==> config.mk <==
export PLATFORM = asap7
export DESIGN_NAME = calc_port_responder
export DESIGN_NICKNAME = d
export VERILOG_FILES = /design/src/rtl/calc_pkg.sv /design/src/rtl/calc_alu.sv /design/src/rtl/calc_port_responder.sv
export SDC_FILE = /design/constraint.sdc
export NUM_CORES = 1
export LEC_CHECK = 0
export BUFFER_PORTS_ARGS = -buffer_cell BUFx2_ASAP7_75t_R
export CAP_MARGIN = 20
export CORE_MARGIN = 0.5
export CORE_UTILIZATION = 30
export CORNER = TC
export CTS_CLUSTER_DIAMETER = 5
export DETAILED_ROUTE_END_ITERATION = 12
export PLACE_DENSITY = 0.48
export SLEW_MARGIN = 0
export SYNTH_ARGS = -nofsm -noshare
export SYNTH_HDL_FRONTEND = slang
export SYNTH_SLANG_ARGS = --single-unit
==> constraint.sdc <==
# times in ps, capacitances in fF
create_clock -name c_clk -period 2420 [get_ports c_clk]
set_clock_uncertainty 15 [all_clocks]
set_input_delay 484 -clock c_clk [delete_from_list [all_inputs] [get_ports c_clk]]
set_output_delay 484 -clock c_clk [all_outputs]
set_load 5 [all_outputs]
==> src/rtl/calc_pkg.sv <==
// Shared types for the calculator responder: command/response codes, slot state and slot contents.
package calc_pkg;

    localparam int NUM_PORTS   = 4;
    localparam int CALC_DATA_W = 32;

    typedef enum logic [3:0] {
        CMD_NOP = 4'd0,
        CMD_ADD = 4'd1,
        CMD_SUB = 4'd2,
        CMD_SHL = 4'd5,
        CMD_SHR = 4'd6
    } cmd_e;

    typedef enum logic [1:0] {
        RESP_NONE   = 2'd0,
        RESP_OK     = 2'd1,
        RESP_INERR  = 2'd2,
        RESP_INTERR = 2'd3
    } resp_e;

    typedef enum logic [1:0] {
        SLOT_IDLE = 2'd0,
        SLOT_OP2  = 2'd1,
        SLOT_PEND = 2'd2
    } slot_state_e;

    // cmd kept as raw bits so unsupported opcodes survive until the ALU flags them
    typedef struct packed {
        logic [3:0]             cmd;
        logic [CALC_DATA_W-1:0] op1;
        logic [CALC_DATA_W-1:0] op2;
    } slot_t;

endpackage

==> src/rtl/calc_alu.sv <==
// calc_alu: single-cycle combinational ALU; add/sub overflow and unknown opcodes give RESP_INERR with zero data.
module calc_alu
    import calc_pkg::*;
#(
    parameter int DATA_W  = 32,
    parameter int SHAMT_W = 5
) (
    input  logic [3:0]        cmd_i,
    input  logic [DATA_W-1:0] op1_i,
    input  logic [DATA_W-1:0] op2_i,
    output resp_e             resp_o,
    output logic [DATA_W-1:0] result_o
);

    logic [DATA_W:0] sum;
    assign sum = {1'b0, op1_i} + {1'b0, op2_i};

    always_comb begin
        resp_o   = RESP_INERR;
        result_o = '0;
        case (cmd_i)
            CMD_ADD: begin
                if (!sum[DATA_W]) begin
                    resp_o   = RESP_OK;
                    result_o = sum[DATA_W-1:0];
                end
            end
            CMD_SUB: begin
                if (op2_i <= op1_i) begin
                    resp_o   = RESP_OK;
                    result_o = op1_i - op2_i;
                end
            end
            CMD_SHL: begin
                resp_o   = RESP_OK;
                result_o = op1_i << op2_i[SHAMT_W-1:0];
            end
            CMD_SHR: begin
                resp_o   = RESP_OK;
                result_o = op1_i >> op2_i[SHAMT_W-1:0];
            end
            default: ;
        endcase
    end

endmodule

==> src/rtl/calc_port_responder.sv <==
// calc_port_responder: 4-port calc responder, cmd at edge N -> 1-cycle response after N+3 (+1 per lost grant).
// No backpressure: commands to a busy slot are dropped. CALC_ROUND_ROBIN_EN selects round-robin arbitration.
module calc_port_responder
    import calc_pkg::*;
#(
    parameter int DATA_W  = CALC_DATA_W,
    parameter int SHAMT_W = $clog2(CALC_DATA_W)
) (
    input  logic              c_clk,
    input  logic              reset,
    input  logic [3:0]        req1_cmd_in,
    input  logic [DATA_W-1:0] req1_data_in,
    input  logic [3:0]        req2_cmd_in,
    input  logic [DATA_W-1:0] req2_data_in,
    input  logic [3:0]        req3_cmd_in,
    input  logic [DATA_W-1:0] req3_data_in,
    input  logic [3:0]        req4_cmd_in,
    input  logic [DATA_W-1:0] req4_data_in,
    output logic [1:0]        out_resp1,
    output logic [DATA_W-1:0] out_data1,
    output logic [1:0]        out_resp2,
    output logic [DATA_W-1:0] out_data2,
    output logic [1:0]        out_resp3,
    output logic [DATA_W-1:0] out_data3,
    output logic [1:0]        out_resp4,
    output logic [DATA_W-1:0] out_data4
);

    logic [3:0]        cmd_in  [NUM_PORTS];
    logic [DATA_W-1:0] data_in [NUM_PORTS];

    assign cmd_in[0] = req1_cmd_in;  assign data_in[0] = req1_data_in;
    assign cmd_in[1] = req2_cmd_in;  assign data_in[1] = req2_data_in;
    assign cmd_in[2] = req3_cmd_in;  assign data_in[2] = req3_data_in;
    assign cmd_in[3] = req4_cmd_in;  assign data_in[3] = req4_data_in;

    slot_state_e          st_q   [NUM_PORTS];
    slot_state_e          st_d   [NUM_PORTS];
    slot_t                slot_q [NUM_PORTS];
    slot_t                slot_d [NUM_PORTS];
    logic [NUM_PORTS-1:0] pend;
    logic [NUM_PORTS-1:0] gnt_oh;
    logic                 gnt_vld;
    logic [1:0]           gnt_idx;

    always_ff @(posedge c_clk or posedge reset) begin
        if (reset) begin
            for (int i = 0; i < NUM_PORTS; i++) begin
                st_q[i]   <= SLOT_IDLE;
                slot_q[i] <= '0;
            end
        end else begin
            for (int i = 0; i < NUM_PORTS; i++) begin
                st_q[i]   <= st_d[i];
                slot_q[i] <= slot_d[i];
            end
        end
    end

    always_comb begin
        for (int i = 0; i < NUM_PORTS; i++) begin
            st_d[i]   = st_q[i];
            slot_d[i] = slot_q[i];
            case (st_q[i])
                SLOT_IDLE: begin
                    if (cmd_in[i] != 4'd0) begin
                        st_d[i]       = SLOT_OP2;
                        slot_d[i].cmd = cmd_in[i];
                        slot_d[i].op1 = data_in[i];
                    end
                end
                SLOT_OP2: begin
                    st_d[i]       = SLOT_PEND;
                    slot_d[i].op2 = data_in[i];
                end
                SLOT_PEND: begin
                    if (gnt_oh[i]) st_d[i] = SLOT_IDLE;
                end
                default: st_d[i] = SLOT_IDLE;
            endcase
        end
    end

    always_comb begin
        pend = '0;
        for (int i = 0; i < NUM_PORTS; i++) begin
            pend[i] = (st_q[i] == SLOT_PEND);
        end
    end

`ifdef CALC_ROUND_ROBIN_EN
    logic [1:0] rr_ptr_q;
    logic [1:0] rr_idx;

    always_ff @(posedge c_clk or posedge reset) begin
        if (reset)        rr_ptr_q <= 2'd0;
        else if (gnt_vld) rr_ptr_q <= gnt_idx + 2'd1;
    end

    // first pending slot at or after the pointer, wrapping
    always_comb begin
        gnt_vld = 1'b0;
        gnt_idx = 2'd0;
        rr_idx  = 2'd0;
        for (int k = 0; k < NUM_PORTS; k++) begin
            rr_idx = rr_ptr_q + 2'(k);
            if (!gnt_vld && pend[rr_idx]) begin
                gnt_vld = 1'b1;
                gnt_idx = rr_idx;
            end
        end
    end
`else
    always_comb begin
        gnt_vld = 1'b0;
        gnt_idx = 2'd0;
        for (int k = 0; k < NUM_PORTS; k++) begin
            if (!gnt_vld && pend[k]) begin
                gnt_vld = 1'b1;
                gnt_idx = 2'(k);
            end
        end
    end
`endif

    assign gnt_oh = gnt_vld ? (4'b0001 << gnt_idx) : 4'b0000;

    // granted slot is copied out so the port can reload its slot immediately
    logic       ex_vld_q;
    logic [1:0] ex_port_q;
    slot_t      ex_slot_q;

    always_ff @(posedge c_clk or posedge reset) begin
        if (reset) begin
            ex_vld_q  <= 1'b0;
            ex_port_q <= 2'd0;
            ex_slot_q <= '0;
        end else begin
            ex_vld_q <= gnt_vld;
            if (gnt_vld) begin
                ex_port_q <= gnt_idx;
                ex_slot_q <= slot_q[gnt_idx];
            end
        end
    end

    resp_e             alu_resp;
    logic [DATA_W-1:0] alu_res;

    calc_alu #(
        .DATA_W  (DATA_W),
        .SHAMT_W (SHAMT_W)
    ) u_alu (
        .cmd_i    (ex_slot_q.cmd),
        .op1_i    (ex_slot_q.op1),
        .op2_i    (ex_slot_q.op2),
        .resp_o   (alu_resp),
        .result_o (alu_res)
    );

    resp_e             resp_q [NUM_PORTS];
    logic [DATA_W-1:0] data_q [NUM_PORTS];

    always_ff @(posedge c_clk or posedge reset) begin
        if (reset) begin
            for (int i = 0; i < NUM_PORTS; i++) begin
                resp_q[i] <= RESP_NONE;
                data_q[i] <= '0;
            end
        end else begin
            for (int i = 0; i < NUM_PORTS; i++) begin
                if (ex_vld_q && (ex_port_q == 2'(i))) begin
                    resp_q[i] <= alu_resp;
                    data_q[i] <= alu_res;
                end else begin
                    resp_q[i] <= RESP_NONE;
                    data_q[i] <= '0;
                end
            end
        end
    end

    assign out_resp1 = resp_q[0];  assign out_data1 = data_q[0];
    assign out_resp2 = resp_q[1];  assign out_data2 = data_q[1];
    assign out_resp3 = resp_q[2];  assign out_data3 = data_q[2];
    assign out_resp4 = resp_q[3];  assign out_data4 = data_q[3];

endmodule

; Word-level counts from Yosys, hierarchy flattened
; Cells that the tools add are included.
[totals]
register_bits = 487
[classes]
addsub = 2
magnitude_cmp = 2
eq_ne = 23
n_shift = 3
mux = 37
n_bitwise = 1
n_reduce_logical = 28
[op_table]
columns = op, n
row1 = 2-to-1 mux 32 bit, 6
row2 = binary-select mux 68 bit (select 2 bit), 1
row3 = 2-to-1 mux 68 bit, 2
row4 = case mux 32 bit (4 select lines), 1
row5 = adder 32 x 32 -> 33 bit, 1
row6 = less-or-equal comparator 32 bit, 1
row7 = 2-to-1 mux 2 bit, 16
row8 = << shifter 32 x 5 -> 32 bit, 1
row9 = >> shifter 32 x 5 -> 32 bit, 1
row10 = subtractor 32 bit, 1
row11 = case mux 2 bit (3 select lines), 5
row12 = AND reduction 2 bit, 8
row13 = nonzero test 4 bit, 4
row14 = "equality test 2 bit, second input constant", 6
row15 = "equality test 2 x 1 -> 1 bit, second input constant", 5
row16 = logical NOT 2 bit, 5
row17 = "equality test 4 x 3 -> 1 bit, second input constant", 2
row18 = "!= test 2 x 1 -> 1 bit, second input constant", 4
row19 = "!= test 2 bit, second input constant", 4
row20 = logical AND 1 bit, 7
row21 = 2-to-1 mux 1 bit, 5
row22 = "equality test 4 x 1 -> 1 bit, second input constant", 1
row23 = "equality test 4 x 2 -> 1 bit, second input constant", 1
row24 = 2-to-1 mux 4 bit, 1
row25 = 5 further kinds, 7

; Logic depth before layout (Yosys ltp)
; Gate-level depths: netlist (run 1).
[logic_depth]
word_depth = 15
mapped_depth = 16
mapped_depth_nobuf = 12

; Modules after synthesis
; Synthesis (run 1) repeated with hierarchy kept, for this count alone.
[unflattened]
cells_unflattened = 3333
area_unflattened_um2 = 454.604
[by_module_without_submodules]
columns = mod, n_inst, cells_per_inst, area_per_inst_um2, seq_area_each_um2
row1 = calc_port_responder, 1, 2048, 322.655, 184.612
row2 = calc_alu, 1, 1285, 131.949, 0.000

; Worst setup path before layout (run 1)
; Ideal clock, no wire load.
[synth_timing]
path_type = input port to flip-flop
startpoint = input port req3_cmd_in[2]
endpoint = register slot_q[127] in the netlist's numbering
arrival_ps = 637.8
t_required_ps = 2386.1
path_slack_ps = 1748.4
stages = 4
path_buffers = 1
path_cell_list = OR4x1 > NAND3x1 > BUFx2 > OA21x2
[synth_via]
elab_chain_cells = 2
[synth_lines]
columns = item, line
row1 = from (decl), calc_port_responder.sv:15  ; input logic [3:0] req3_cmd_in,
row2 = nonzero test 4 bit, calc_port_responder.sv:66  ; if (cmd_in[i] != 4'd0) begin
row3 = AND reduction 2 bit (no source line), -
row4 = "to (signal, indexed assignment)", calc_port_responder.sv:55  ; slot_q[i] <= slot_d[i];
row5 = to (decl), calc_port_responder.sv:39  ; slot_t slot_q [NUM_PORTS];
; No other way between the ends.
; A chain may end at the register's enable or synchronous reset.

; Worst setup path after layout (run 1)
[layout_timing]
startpoint = input port req3_cmd_in[2]
endpoint = register slot_q[125] in the netlist's numbering
; The elaborated chain is that of the path after synthesis.

==> summary.md, run 1 <==
| Metric | Value |
|---|---|
| Initial standard-cell utilization of the core | `30.2%` |
| Non-filler cells, final | `4283` |
| Wire length of the first global-routing pass | `18700 um` |
| Portion of total power attributed to sequential cells | `23.5%` |
| Power density normalized to cell area | `3900 mW/mm^2` |
| Footprint of the multi-input gates | `229 sq um` |
| Compound-Gate Fraction of Synth Area | `27.3%` |
| M3 WL | `5860 um` |
| DRC Markers | `0` |
| Top cell type's share of synthesized area | `41.5%` |
| Wire length the detailed router placed on M2 | `5960 um` |
| Library cell with the largest summed area after synthesis | `DFFASRHQNx1_ASAP7_75t_R` |
| Area taken by flip-flops and latches | `185 sq um` |
| Area of the placeable core | `0.00147 sq mm` |
| Internal Power | `1190 uW` |
| Global routing usage on M4 | `2.38%` |
| Shortest clock period the worst path allows after layout | `785 ps` |
| Buffers added on ports | `281` |
| Via count of the routed design | `33600` |
| Die Outline Area | `0.00156 sq mm` |
| Adder-cell share of the synthesized area | `0.858%` |
| Maximum number of pins on one net before global-route repair | `110` |
| Share of synthesized area occupied by flip-flops and latches | `41.5%` |
| DR vias/cell | `7.85` |
| Top post-synthesis cells by area | `DFFASRHQNx1_ASAP7_75t_R, OA21x2_ASAP7_75t_R, NAND2x1_ASAP7_75t_R, AND2x2_ASAP7_75t_R, AO21x1_ASAP7_75t_R` |
| Total of endpoints with negative setup slack in the final report | `0` |
| M3 Use GR | `18.0%` |
| Setup slack on the worst flop-to-flop path | `1706 ps` |
| Leakage power figure | `0.385 uW` |
| Layer with the highest usage | `M2` |
| Highest-count cells in the layout ignoring fill and taps | `DFFASRHQNx1_ASAP7_75t_R, TIEHIx1_ASAP7_75t_R, OA21x2_ASAP7_75t_R, NAND2x1_ASAP7_75t_R, AND2x2_ASAP7_75t_R` |
| Arrival @ worst endpoint | `849 ps` |
| Distinct cell type count of the synthesized netlist | `44` |
| Fraction of layout cells with a size suffix above 1 | `40.8%` |
| Floorplan die height | `39.5 um` |
| Number of buffers created by CTS | `85` |
| Number of hold violations in the final report | `0` |
| Overflow after GRT | `0` |
| Combinational cell fraction of total power | `55.5%` |
| Cts-stage hold buffer count | `0` |
| Number of instances in the placed design | `4129` |
| Global placement routability congestion | `0.591` |
| Share of synthesized registers carrying an async set or reset | `100%` |
| Post-Place Setup Slack | `1549 ps` |
| Router iterations before antenna repair | `4` |
| Final slew viol count | `0` |
| Number of flip-flops and latches in the synthesized netlist | `487` |
| Detailed-route wire length | `13100 um` |
| RSZ-0062 raised after global routing | `false` |
| CTS tree | `done` |
| Sort of element at the end of the critical path | `register` |
| Latest clock arrival within the worst-skew pair | `110 ps` |
| Basic-gate share of the synthesized area counting and, or, nand and nor cells | `20.8%` |
| Critical Path Start Type | `input port` |
| Clock sink total | `487` |
| Largest vdd supply drop | `0.00178 V` |
| Area added between synthesis and finish | `16.7%` |
| Setup Buffers After CTS | `0` |
| Finished Cell Area | `519 sq um` |
| Cell count after synthesis | `3225` |
| DR WL/cell | `3.07 um` |
| Max transition margin | `21.5%` |
| Dpl cell area | `482 sq um` |
| Worst Setup Slack, final | `1635 ps` |
| Htree depth | `3` |
| Global Route Usage Sum | `9.86%` |
| Achievable Freq | `1.27 GHz` |
| Final ANT Viol Nets | `0` |
| Worst Path Max Fanout | `48` |
| Synthesis warning total | `1` |
| GR M2 Demand/Resource | `26.6%` |
| Setup TNS | `0 ps` |
| Count of antenna diodes in the layout | `0` |
| Req. time, crit path | `2484 ps` |
| Fraction of power spent switching nets | `41.3%` |
| Largest family of logic cells by synthesized area | `compound AO/OA/AOI/OAI gates` |
| Post-route core utilization | `35.2%` |
| Maximum Capacitance Violations | `0` |
| Number of I/O pins | `282` |
| Master cell of the clock root buffer | `BUFx8_ASAP7_75t_R` |
| Hold Startpoint | `slot_q[14]` |
| Horizontal extent of the die | `39.5 um` |
| Filler Cells Inserted | `7237` |
| Worst slew pin tran | `251 ps` |
| Number of global-route vias before repair | `28500` |
| Number of DRC violations after detailed-routing iteration 0 | `1086` |
| Xor/xnor share of the synthesized area | `2.53%` |
| Status | `complete, no violations` |
| Critical register-to-register path startpoint | `ex_slot_q[0]` |
| Crit Path Category | `input port to register` |
| Hold crit path type | `register to register` |
| Leading register cell type out of synthesis | `DFFASRHQNx1_ASAP7_75t_R` |
| Std cell rows | `142` |
| Critical register-to-register path endpoint | `out_data1[8]` |
| Endpoint of the worst hold path | `slot_q[14]` |
| Share of power burned in the clock network | `21.0%` |
| Cell area after technology mapping | `445 sq um` |
| CTS max path bufs | `3` |
| Total of cells resized after clock tree synthesis | `0` |
| Depth of the most critical reg-to-reg path | `14` |
| Post-CTS clock slew at the launch and capture registers of the worst setup and hold paths | `11 ps` |
| Average cell area after synthesis | `0.138 sq um` |
| Final nets | `4008` |
| Min-Delay Path Depth | `2` |
| Detailed-routed wire length on M4 | `1060 um` |
| Final HPWL DP | `9600 um` |
| Final cycle utilization of the critical path | `32.4%` |
| Switching component of the power | `836 uW` |
==> logic make-up (layout without fill, tap and decap cells) <==
| kind of cell | Yosys count | in the layout |
|---|---|---|
| other | 1 | 487 |
| flip-flops | 487 | 487 |
| AO/OA/AOI/OAI | 1058 | 1058 |
| buffers and inverters | 547 | 763 |
| XOR/XNOR | 70 | 70 |
| adder cells (fa/ha/maj) | 28 | 28 |
| AND/OR/NAND/NOR | 1034 | 1034 |
==> layer usage <==
layer / vias to the layer above / part of all wire, %
M7: - / 0
M6: 0 / 0
M5: 0 / 1.9
M4: 241 / 8.1
M3: 1949 / 45
M2: 19500 / 45
M1: 12000 / -
==> cell type report <==
type / count / share of cell area (%)
inverters: 297 / 2.52
tie cells: 487 / 4.10
repair buffers: 312 / 4.53
multi-input cells: 2190 / 44.1
flip-flops and latches: 487 / 35.6
well taps: 356 / 2.00
clock buffers: 120 / 6.20
clock inverters: 34 / 1.02
==> synthesized netlist by cell type (5+ instances only) <==
master / count
BUFx3_ASAP7_75t_R: 5
NOR2x1_ASAP7_75t_R: 72
AND2x2_ASAP7_75t_R: 312
AOI221x1_ASAP7_75t_R: 8
OR2x2_ASAP7_75t_R: 99
OR3x1_ASAP7_75t_R: 114
OA222x2_ASAP7_75t_R: 6
AND4x1_ASAP7_75t_R: 22
OA21x2_ASAP7_75t_R: 358
AO222x2_ASAP7_75t_R: 68
OAI21x1_ASAP7_75t_R: 52
OR5x1_ASAP7_75t_R: 7
AOI211x1_ASAP7_75t_R: 11
XNOR2x2_ASAP7_75t_R: 45
AND5x1_ASAP7_75t_R: 8
OR4x1_ASAP7_75t_R: 16
OA33x2_ASAP7_75t_R: 12
AO21x1_ASAP7_75t_R: 252
OAI22x1_ASAP7_75t_R: 10
AO211x2_ASAP7_75t_R: 6
OA211x2_ASAP7_75t_R: 151
OA22x2_ASAP7_75t_R: 10
NAND2x1_ASAP7_75t_R: 328
AOI22x1_ASAP7_75t_R: 6
AO32x1_ASAP7_75t_R: 11
NAND3x1_ASAP7_75t_R: 8
AND3x1_ASAP7_75t_R: 43
XOR2x2_ASAP7_75t_R: 24
NOR3x1_ASAP7_75t_R: 5
DFFASRHQNx1_ASAP7_75t_R: 487
OA31x2_ASAP7_75t_R: 10
AO22x1_ASAP7_75t_R: 20
AO221x1_ASAP7_75t_R: 45
AOI21x1_ASAP7_75t_R: 17
MAJx2_ASAP7_75t_R: 26
INVx1_ASAP7_75t_R: 297
BUFx2_ASAP7_75t_R: 242
==> how the worst max path moves through the flow <==
stage | start | end | slack (ps) | cells past startpoint
5_1_grt | req3_cmd_in[2] | slot_q[125] | 1643 | 5
6_report | req3_cmd_in[2] | slot_q[125] | 1635 | 5
3_3_place_gp | req3_cmd_in[2] | slot_q[124] | 1550 | 5
2_1_floorplan | reset | ex_port_q[0] | 561 | 1
3_5_place_dp | req3_cmd_in[2] | slot_q[122] | 1549 | 5
4_1_cts | req3_cmd_in[2] | slot_q[125] | 1658 | 5
==> critical path, cell delays in order <==
cell and delay (ps):
BUFx2_ASAP7_75t_R 17, OR4x1_ASAP7_75t_R 41, NAND3x1_ASAP7_75t_R 113, BUFx3_ASAP7_75t_R 89, OA21x2_ASAP7_75t_R 49
==> metrics by stage <==
| step | total power [uW] | hold WS [ps] |
|---|---|---|
| finish | 2020 | 54.8 |
| CTS | 2020 | 54.8 |
| global route | 2090 | 56.0 |
| floorplan | 1450 | 52.9 |
| global placement | 1590 | 54.8 |
| detailed placement | 1600 | 54.8 |
==> power groups by stage <==
stage | sequential [uW] | combinational [uW] | clock, uW
after floorplan | 432 | 1010 | 0
after global placement | 480 | 1120 | 0
after detailed placement | 479 | 1120 | 0
after CTS | 476 | 1120 | 429
after global routing | 484 | 1170 | 440
final | 476 | 1120 | 425
==> sequential cells by signal, summed over array words and instances (netlist names) <==
signal,count
out_data4,32
st_q,8
out_data3,32
out_data1,32
out_resp1,2
out_resp4,2
out_resp2,2
out_resp3,2
out_data2,32
ex_slot_q,68
slot_q,272
ex_vld_q,1
ex_port_q,2
Note: power is estimated with default switching activity, not from simulation.
==> inputs of run 2 (changes only) <==
Settings changed: ABC_AREA set to 1, PLACE_DENSITY 0.48 to 0.49.
Clock period 2420 ps to 672 ps, I/O delays scaled along.
==> run 2 against run 1 <==
Effect of this change:
- count of clock-buffer cells in the layout decreased by 6
- critical path depth increased by 10
- synthesized area increased by 3.4%
- cell area is 3.8% higher
- total power grew to 4.0 times the previous value
- setup slack got worse by 1500 ps
- first-iteration DRC count fell by 39%
- wire length grew 6.2%
- combinational power rose to 4.4 times the previous value
- via count grew 0.43%
- cell count is 8.3% higher
- sequential power rose to 3.3 times the previous value
- critical endpoint is now out_data3[8]
- largest cell class unchanged
==> summary.md, run 2 <==
| Metric | Value |
|---|---|
| Status | `complete, no violations (unchanged)` |
| RSZ-0062 raised after global routing | `false (unchanged)` |
| Leakage power figure | `0.375 uW (was 0.385 uW)` |
| Number of I/O pins | `282 (unchanged)` |
| Most common library cell in the layout ignoring fill and taps | `AO21x1_ASAP7_75t_R` |
| Final HPWL DP | `10900 um (was 9600 um)` |
| Latest clock arrival within the worst-skew pair | `112 ps (was 110 ps)` |
| Top cell type's share of synthesized area | `40.1% (was 41.5%)` |
| Delay of the slowest cell on the worst path | `67 ps (was 113 ps)` |
| Maximum Capacitance Violations | `0 (unchanged)` |
| Max transition margin | `6.74% (was 21.5%)` |
| Shortest clock period the worst path allows after layout | `562 ps` |
| Sort of element at the end of the critical path | `register (unchanged)` |
| Top post-synthesis cells by area | `DFFASRHQNx1_ASAP7_75t_R, AO21x1_ASAP7_75t_R, NOR2x1_ASAP7_75t_R, AOI21x1_ASAP7_75t_R, NAND2x1_ASAP7_75t_R (was DFFASRHQNx1_ASAP7_75t_R, OA21x2_ASAP7_75t_R, NAND2x1_ASAP7_75t_R, AND2x2_ASAP7_75t_R, AO21x1_ASAP7_75t_R)` |
| Clock sink total | `487 (unchanged)` |
| Total of endpoints with negative setup slack in the final report | `0 (unchanged)` |
| Library cell with the largest summed area after synthesis | `DFFASRHQNx1_ASAP7_75t_R (unchanged)` |
| Area of the placeable core | `0.00152 sq mm (was 0.00147 sq mm)` |
| Floorplan die height | `40.2 um (was 39.5 um)` |
| DRC Markers | `0 (unchanged)` |
| Router iterations before antenna repair | `4 (unchanged)` |
| Worst slew pin tran | `298 ps (was 251 ps)` |
| DR WL/cell | `3.01 um (was 3.07 um)` |
| Final slew viol count | `0 (unchanged)` |
| Setup Buffers After CTS | `0 (unchanged)` |
| Count of antenna diodes in the layout | `0 (unchanged)` |
| Crit Path Category | `register to register (was input port to register)` |
| Fraction of layout cells with a size suffix above 1 | `20.5% (was 40.8%)` |
| Final nets | `4355 (was 4008)` |
| Initial standard-cell utilization of the core | `30.3% (was 30.2%)` |
| Cell area after technology mapping | `460 sq um (was 445 sq um)` |
| Cell count after synthesis | `3513 (was 3225)` |
| Number of buffers created by CTS | `83 (was 85)` |
| Buffers added on ports | `281 (unchanged)` |
| Htree depth | `3 (unchanged)` |
| Post-CTS clock slew at the launch and capture registers of the worst setup and hold paths | `11 ps (about the same)` |
| CTS max path bufs | `3 (unchanged)` |
| Slowest library cell on the worst path | `DFFASRHQNx1_ASAP7_75t_R (was NAND3x1_ASAP7_75t_R)` |
| Kind of cell with the highest combined delay on the critical path | `compound AO/OA/AOI/OAI gates (was simple AND/OR/NAND/NOR gates)` |
| Final ANT Viol Nets | `0 (unchanged)` |
| Via count of the routed design | `33800 (was 33600)` |
| Horizontal extent of the die | `40.2 um (was 39.5 um)` |
| Cts-stage hold buffer count | `0 (unchanged)` |
| Req. time, crit path | `735 ps (was 2484 ps)` |
| Leading register cell type out of synthesis | `DFFASRHQNx1_ASAP7_75t_R (unchanged)` |
| Master cell of the clock root buffer | `BUFx8_ASAP7_75t_R (unchanged)` |
| Die Outline Area | `0.00161 sq mm (was 0.00156 sq mm)` |
| Area added between synthesis and finish | `17.1% (was 16.7%)` |
| Highest-count cells in the layout ignoring fill and taps | `AO21x1_ASAP7_75t_R, NOR2x1_ASAP7_75t_R, DFFASRHQNx1_ASAP7_75t_R, TIEHIx1_ASAP7_75t_R, AOI21x1_ASAP7_75t_R (was DFFASRHQNx1_ASAP7_75t_R, TIEHIx1_ASAP7_75t_R, OA21x2_ASAP7_75t_R, NAND2x1_ASAP7_75t_R, AND2x2_ASAP7_75t_R)` |
| Register ranked first by flip-flop count | `slot_q (unchanged)` |
| Number of global-route vias before repair | `29900 (was 28500)` |
| Global Route Usage Sum | `10.3% (was 9.86%)` |
| Cell-by-cell listing of the critical path | `INVx1 > BUFx3 > NAND2x1 > INVx1 > FAx1 > OAI21x1 > AOI21x1 > NAND2x2 > NAND2x1 > NAND2x1 > AOI21x1 > OAI21x1 > INVx5 > AOI21x1 > AOI21x1 (was BUFx2 > OR4x1 > NAND3x1 > BUFx3 > OA21x2)` |
| Dpl cell area | `502 sq um (was 482 sq um)` |
| Worst Path Max Fanout | `28 (was 48)` |
| CTS tree | `done (unchanged)` |
| Setup TNS | `0 ps (unchanged)` |
| Share of synthesized area occupied by flip-flops and latches | `40.1% (was 41.5%)` |
| Std cell rows | `144 (was 142)` |
| Largest registers | `slot_q: 272 flops, ex_slot_q: 68 flops (unchanged)` |
| Number of flip-flops under the largest register name | `272 (unchanged)` |
| Hold crit path type | `input port to async pin (was register to register)` |
| Number of DRC violations after detailed-routing iteration 0 | `658 (was 1086)` |
| Top post-synthesis cells by count | `AO21x1_ASAP7_75t_R, NOR2x1_ASAP7_75t_R, DFFASRHQNx1_ASAP7_75t_R (was DFFASRHQNx1_ASAP7_75t_R, OA21x2_ASAP7_75t_R, NAND2x1_ASAP7_75t_R)` |
| Buffering stage count on the worst path with inverters included | `4 (was 2)` |
| Detailed-route wire length | `14000 um (was 13100 um)` |
| Synthesis warning total | `1 (unchanged)` |
| Final cycle utilization of the critical path | `83.6%` |
| Global placement routability congestion | `0.624 (was 0.591)` |
| Maximum number of pins on one net before global-route repair | `124 (was 110)` |
| Post-route core utilization | `35.5% (was 35.2%)` |
| Largest vdd supply drop | `0.00622 V (was 0.00178 V)` |
| Power density normalized to cell area | `14900 mW/mm^2 (was 3900 mW/mm^2)` |
| Arrival @ worst endpoint | `625 ps (was 849 ps)` |
| Average cell area after synthesis | `0.131 sq um (was 0.138 sq um)` |
| Achievable Freq | `1.78 GHz` |
| Overflow after GRT | `0 (unchanged)` |
| Post-route total power | `8010 uW (was 2020 uW)` |
| Share of synthesized registers carrying an async set or reset | `100% (unchanged)` |
| Total of cells resized after clock tree synthesis | `0 (unchanged)` |
| Top-count cell post-synth | `AO21x1_ASAP7_75t_R (was DFFASRHQNx1_ASAP7_75t_R)` |
| Finished Cell Area | `539 sq um (was 519 sq um)` |
| Number of hold violations in the final report | `0 (unchanged)` |
| Distinct cell type count of the synthesized netlist | `37 (was 44)` |
| Wire length of the first global-routing pass | `19800 um (was 18700 um)` |
| Critical Path Start Type | `register (was input port)` |
| Number of flip-flops and latches in the synthesized netlist | `487 (unchanged)` |
| Most frequent cell on the critical path | `AOI21x1_ASAP7_75t_R` |
| DR vias/cell | `7.28 (was 7.85)` |
-- run 2: final cells by class --
class,count,area (sq um)
fill,7713,981
multi-input combinational,2474,244
sequential,487,185
timing repair buffer,327,25.2
tap,361,10.5
clock buffer,114,30.6
inverter,347,15.7
tie,487,21.3
clock inverter,42,6.66
-- run 2: cells by family (layout without fill, tap and decap cells) --
group,Yosys count,after routing,share of synthesized area [%]
other cells,1,487,0.00951
buf+inv,551,830,6.77
flops,487,487,40.1
simple gates,1070,1070,21.1
fa+ha+maj,9,9,0.288
xor+xnor,80,80,2.79
compound gates,1315,1315,28.9
-- run 2: final timing paths --
path                                  start  slack, ps           end  cells past startpoint
max in group asynchronous             reset        404    slot_q[10]                      3
min in group c_clk         req4_data_in[30]         31    slot_q[30]                      2
min                                   reset         29    slot_q[19]                      2
max                            ex_slot_q[0]        110  out_data3[8]                     15
max reg2reg                    ex_slot_q[0]        110  out_data3[8]                     15
min reg2reg                      slot_q[10]         61    slot_q[10]                      2
-- run 2: routing by layer --
metal	vias to the layer above	routed length (um)	GRT usage [%]
M2	19600	5870	25.2
M4	258	919	2.30
M1	12400	-	-
M7	-	0	0
M3	1573	6800	20.8
M6	0	0	0
M5	0	357	1.90
-- run 2: power breakdown --
group          internal (uW)  switching (uW)  total (uW)
Clock                    994             518        1510
Sequential              1300             291        1590
Combinational           1860            3050        4910
-- run 2: through the flow --
stage	instances	setup WS [ps]	hold slack (ps)
after global placement	4483	142	60.5
after CTS	4639	140	18.6
after floorplan	3999	78.7	58.4
after global routing	4639	89.4	18.9
after detailed placement	4483	141	60.8
final	4639	110	29.0
==> inputs of run 3 (changes only) <==
Settings changed: PLACE_DENSITY 0.49 to 0.48.
Clock period 672 ps to 590 ps, I/O delays scaled along.
==> run 3 against run 2 <==
Effect of this change:
- the flow now finishes with violations (max-slew violations)
- register-to-register slack lost 40 ps
- non-clock buffer count grew 7
- wire length grew 1.2%
- die area is the same
- critical endpoint is now out_data2[3]
- critical path type unchanged
- cell area grew 0.27%
==> summary.md, run 3 (synthesis results as in run 2) <==
| Metric | Value |
|---|---|
| Number of I/O pins | `282 (unchanged)` |
| Finished Cell Area | `540 sq um (was 539 sq um)` |
| Wire length of the first global-routing pass | `20000 um (was 19800 um)` |
| Crit Path Category | `register to register (unchanged)` |
| Delay of the slowest cell on the worst path | `68 ps (was 67 ps)` |
| Combinational cell fraction of total power | `61.5% (was 61.3%)` |
| DR vias/cell | `7.24 (was 7.28)` |
| Shortest clock period the worst path allows after layout | `520 ps (was 562 ps)` |
| Arrival @ worst endpoint | `578 ps (was 625 ps)` |
| Number of flip-flops under the largest register name | `272 (unchanged)` |
| Die Outline Area | `0.00161 sq mm (unchanged)` |
| Htree depth | `3 (unchanged)` |
| Leakage power figure | `0.377 uW (was 0.375 uW)` |
| Min Hold Slack | `11.8 ps (was 29.0 ps)` |
| Post-route total power | `9100 uW (was 8010 uW)` |
| Fraction of layout cells with a size suffix above 1 | `20.6% (was 20.5%)` |
| Maximum Capacitance Violations | `0 (unchanged)` |
| Worst Path Max Fanout | `28 (unchanged)` |
| Filler Cells Inserted | `7766 (was 7713)` |
| Via count of the routed design | `33600 (was 33800)` |
| Number of instances in the placed design | `4488 (was 4483)` |
| Critical Path Start Type | `register (unchanged)` |
| Total of endpoints with negative setup slack in the final report | `0 (unchanged)` |
| Latest clock arrival within the worst-skew pair | `114 ps (was 112 ps)` |
| Most common library cell in the layout ignoring fill and taps | `AO21x1_ASAP7_75t_R (unchanged)` |
| Buffering stage count on the worst path with inverters included | `3 (was 4)` |
| Number of hold violations in the final report | `0 (unchanged)` |
| Kind of cell with the highest combined delay on the critical path | `compound AO/OA/AOI/OAI gates (unchanged)` |
| Cell-by-cell listing of the critical path | `INVx1 > NAND2x1 > INVx1 > FAx1 > OAI21x1 > AOI21x1 > NAND2x2 > NAND2x1 > NAND2x1 > AOI21x1 > OAI21x1 > INVx5 > AOI21x1 > AOI21x1 (was INVx1 > BUFx3 > NAND2x1 > INVx1 > FAx1 > OAI21x1 > AOI21x1 > NAND2x2 > NAND2x1 > NAND2x1 > AOI21x1 > OAI21x1 > INVx5 > AOI21x1 > AOI21x1)` |
| Largest vdd supply drop | `0.00462 V (was 0.00622 V)` |
| Slowest library cell on the worst path | `DFFASRHQNx1_ASAP7_75t_R (unchanged)` |
| Number of global-route vias before repair | `29900 (about the same)` |
| Detailed-route wire length | `14100 um (was 14000 um)` |
| Sort of element at the end of the critical path | `register (unchanged)` |
| Footprint of the multi-input gates | `244 sq um (unchanged)` |
| Buffers added on ports | `281 (unchanged)` |
| Cts-stage hold buffer count | `2 (was 0)` |
| Std cell rows | `144 (unchanged)` |
| Worst slew pin tran | `524 ps (was 298 ps)` |
| Final nets | `4363 (was 4355)` |
| Violated checks | `max-slew violations` |
| Status | `finished, violations left (was complete, no violations)` |
| Number of buffers created by CTS | `84 (was 83)` |
| Maximum number of pins on one net before global-route repair | `141 (was 124)` |
| Hold crit path type | `input port to async pin (unchanged)` |
| Post-CTS clock slew at the launch and capture registers of the worst setup and hold paths | `11 ps (about the same)` |
| Largest registers | `slot_q: 272 flops, ex_slot_q: 68 flops (unchanged)` |
| Router iterations before antenna repair | `4 (unchanged)` |
| Setup Buffers After CTS | `0 (unchanged)` |
| Final HPWL DP | `11000 um (was 10900 um)` |
| Initial standard-cell utilization of the core | `30.3% (unchanged)` |
| Max transition margin | `-63.9% (was 6.74%)` |
| Depth of the most critical reg-to-reg path | `14 (was 15)` |
| Fraction of power spent switching nets | `48.1% (was 48.2%)` |
| Final slew viol count | `102 (was 0)` |
| Area added between synthesis and finish | `17.4% (was 17.1%)` |
| Internal Power | `4720 uW (was 4150 uW)` |
| CTS tree | `done (unchanged)` |
| Highest-count cells in the layout ignoring fill and taps | `AO21x1_ASAP7_75t_R, NOR2x1_ASAP7_75t_R, DFFASRHQNx1_ASAP7_75t_R, TIEHIx1_ASAP7_75t_R, AOI21x1_ASAP7_75t_R (unchanged)` |
| Setup TNS | `0 ps (unchanged)` |
| Dpl cell area | `503 sq um (was 502 sq um)` |
| Area of the placeable core | `0.00152 sq mm (unchanged)` |
| Total of cells resized after clock tree synthesis | `0 (unchanged)` |
| Count of antenna diodes in the layout | `0 (unchanged)` |
| DRC Markers | `0 (unchanged)` |
| DR WL/cell | `3.04 um (was 3.01 um)` |
| Req. time, crit path | `648 ps (was 735 ps)` |
| Global placement routability congestion | `0.584 (was 0.624)` |
| Portion of total power attributed to sequential cells | `19.9% (was 19.8%)` |
| Critical register-to-register path startpoint | `ex_slot_q[0] (unchanged)` |
| Area taken by flip-flops and latches | `185 sq um (unchanged)` |
| Setup slack on the worst flop-to-flop path | `70 ps (was 110 ps)` |
| Critical register-to-register path endpoint | `out_data2[3] (was out_data3[8])` |
| Switching component of the power | `4370 uW (was 3860 uW)` |
| Achievable Freq | `1.92 GHz (was 1.78 GHz)` |
| Horizontal extent of the die | `40.2 um (unchanged)` |
| Share of power burned in the clock network | `18.7% (was 18.9%)` |
| RSZ-0062 raised after global routing | `false (unchanged)` |
| Register ranked first by flip-flop count | `slot_q (unchanged)` |
| Most frequent cell on the critical path | `AOI21x1_ASAP7_75t_R (unchanged)` |
| Number of DRC violations after detailed-routing iteration 0 | `630 (was 658)` |
| CTS max path bufs | `3 (unchanged)` |
| Clock sink total | `487 (unchanged)` |
| Master cell of the clock root buffer | `BUFx8_ASAP7_75t_R (unchanged)` |
| Non-filler cells, final | `4644 (was 4639)` |
| Overflow after GRT | `0 (unchanged)` |
| Final ANT Viol Nets | `0 (unchanged)` |
| Power density normalized to cell area | `16800 mW/mm^2 (was 14900 mW/mm^2)` |
| Global Route Usage Sum | `10.4% (was 10.3%)` |
| Final cycle utilization of the critical path | `88.1% (was 83.6%)` |
| Floorplan die height | `40.2 um (unchanged)` |
[run 3: layer usage]
| layer | routed length (um) | vias to the layer above | track usage, % |
|---|---|---|---|
| M7 | 0 | - | 0 |
| M3 | 6860 | 1618 | 21.0 |
| M2 | 5950 | 19400 | 25.8 |
| M5 | 313 | 2 | 1.76 |
| M6 | 0 | 0 | 0 |
| M1 | - | 12400 | - |
| M4 | 997 | 231 | 2.41 |
[run 3: worst reg2reg max path, stage by stage, from the launching register on]
cell and delay, ps:
DFFASRHQNx1_ASAP7_75t_R 68, INVx1_ASAP7_75t_R 20, NAND2x1_ASAP7_75t_R 24, INVx1_ASAP7_75t_R 27, FAx1_ASAP7_75t_R 42, OAI21x1_ASAP7_75t_R 23, AOI21x1_ASAP7_75t_R 28, NAND2x2_ASAP7_75t_R 19
NAND2x1_ASAP7_75t_R 21, NAND2x1_ASAP7_75t_R 23, AOI21x1_ASAP7_75t_R 19, OAI21x1_ASAP7_75t_R 30, INVx5_ASAP7_75t_R 49, AOI21x1_ASAP7_75t_R 59, AOI21x1_ASAP7_75t_R 19
[run 3: cell type report]
cell class | instances | share of cell area, %
clock buffer | 114 | 5.54
clock inverter | 40 | 1.29
inverter | 347 | 2.90
multi-input combinational | 2474 | 45.2
sequential | 487 | 34.2
tap | 361 | 1.95
tie | 487 | 3.94
timing repair buffer | 334 | 5.00
[run 3: power groups by stage]
stage | Sequential, uW | Clock [uW] | Combinational (uW)
global placement | 1820 | 0 | 5580
finish | 1810 | 1700 | 5590
CTS | 1810 | 1710 | 5580
global route | 1840 | 1760 | 5840
detailed placement | 1820 | 0 | 5580
floorplan | 1760 | 0 | 4730
[run 3: how the worst max path moves through the flow]
stage	startpoint	end	slack [ps]	cells past startpoint
floorplan	reset	ex_port_q[0]	13	1
global placement	ex_slot_q[0]	out_data3[0]	84	14
detailed placement	ex_slot_q[0]	out_data1[0]	82	14
CTS	ex_slot_q[0]	out_data2[0]	74	14
global route	ex_slot_q[0]	out_data2[3]	50	14
finish	ex_slot_q[0]	out_data2[3]	70	14
[run 3: per-stage QoR]
step	setup WS, ps	util (%)
after floorplan	13.1	-
after global placement	84.4	33.1
after detailed placement	81.8	33.1
after CTS	74.2	35.6
after global routing	50.2	35.6
final	70.2	35.6
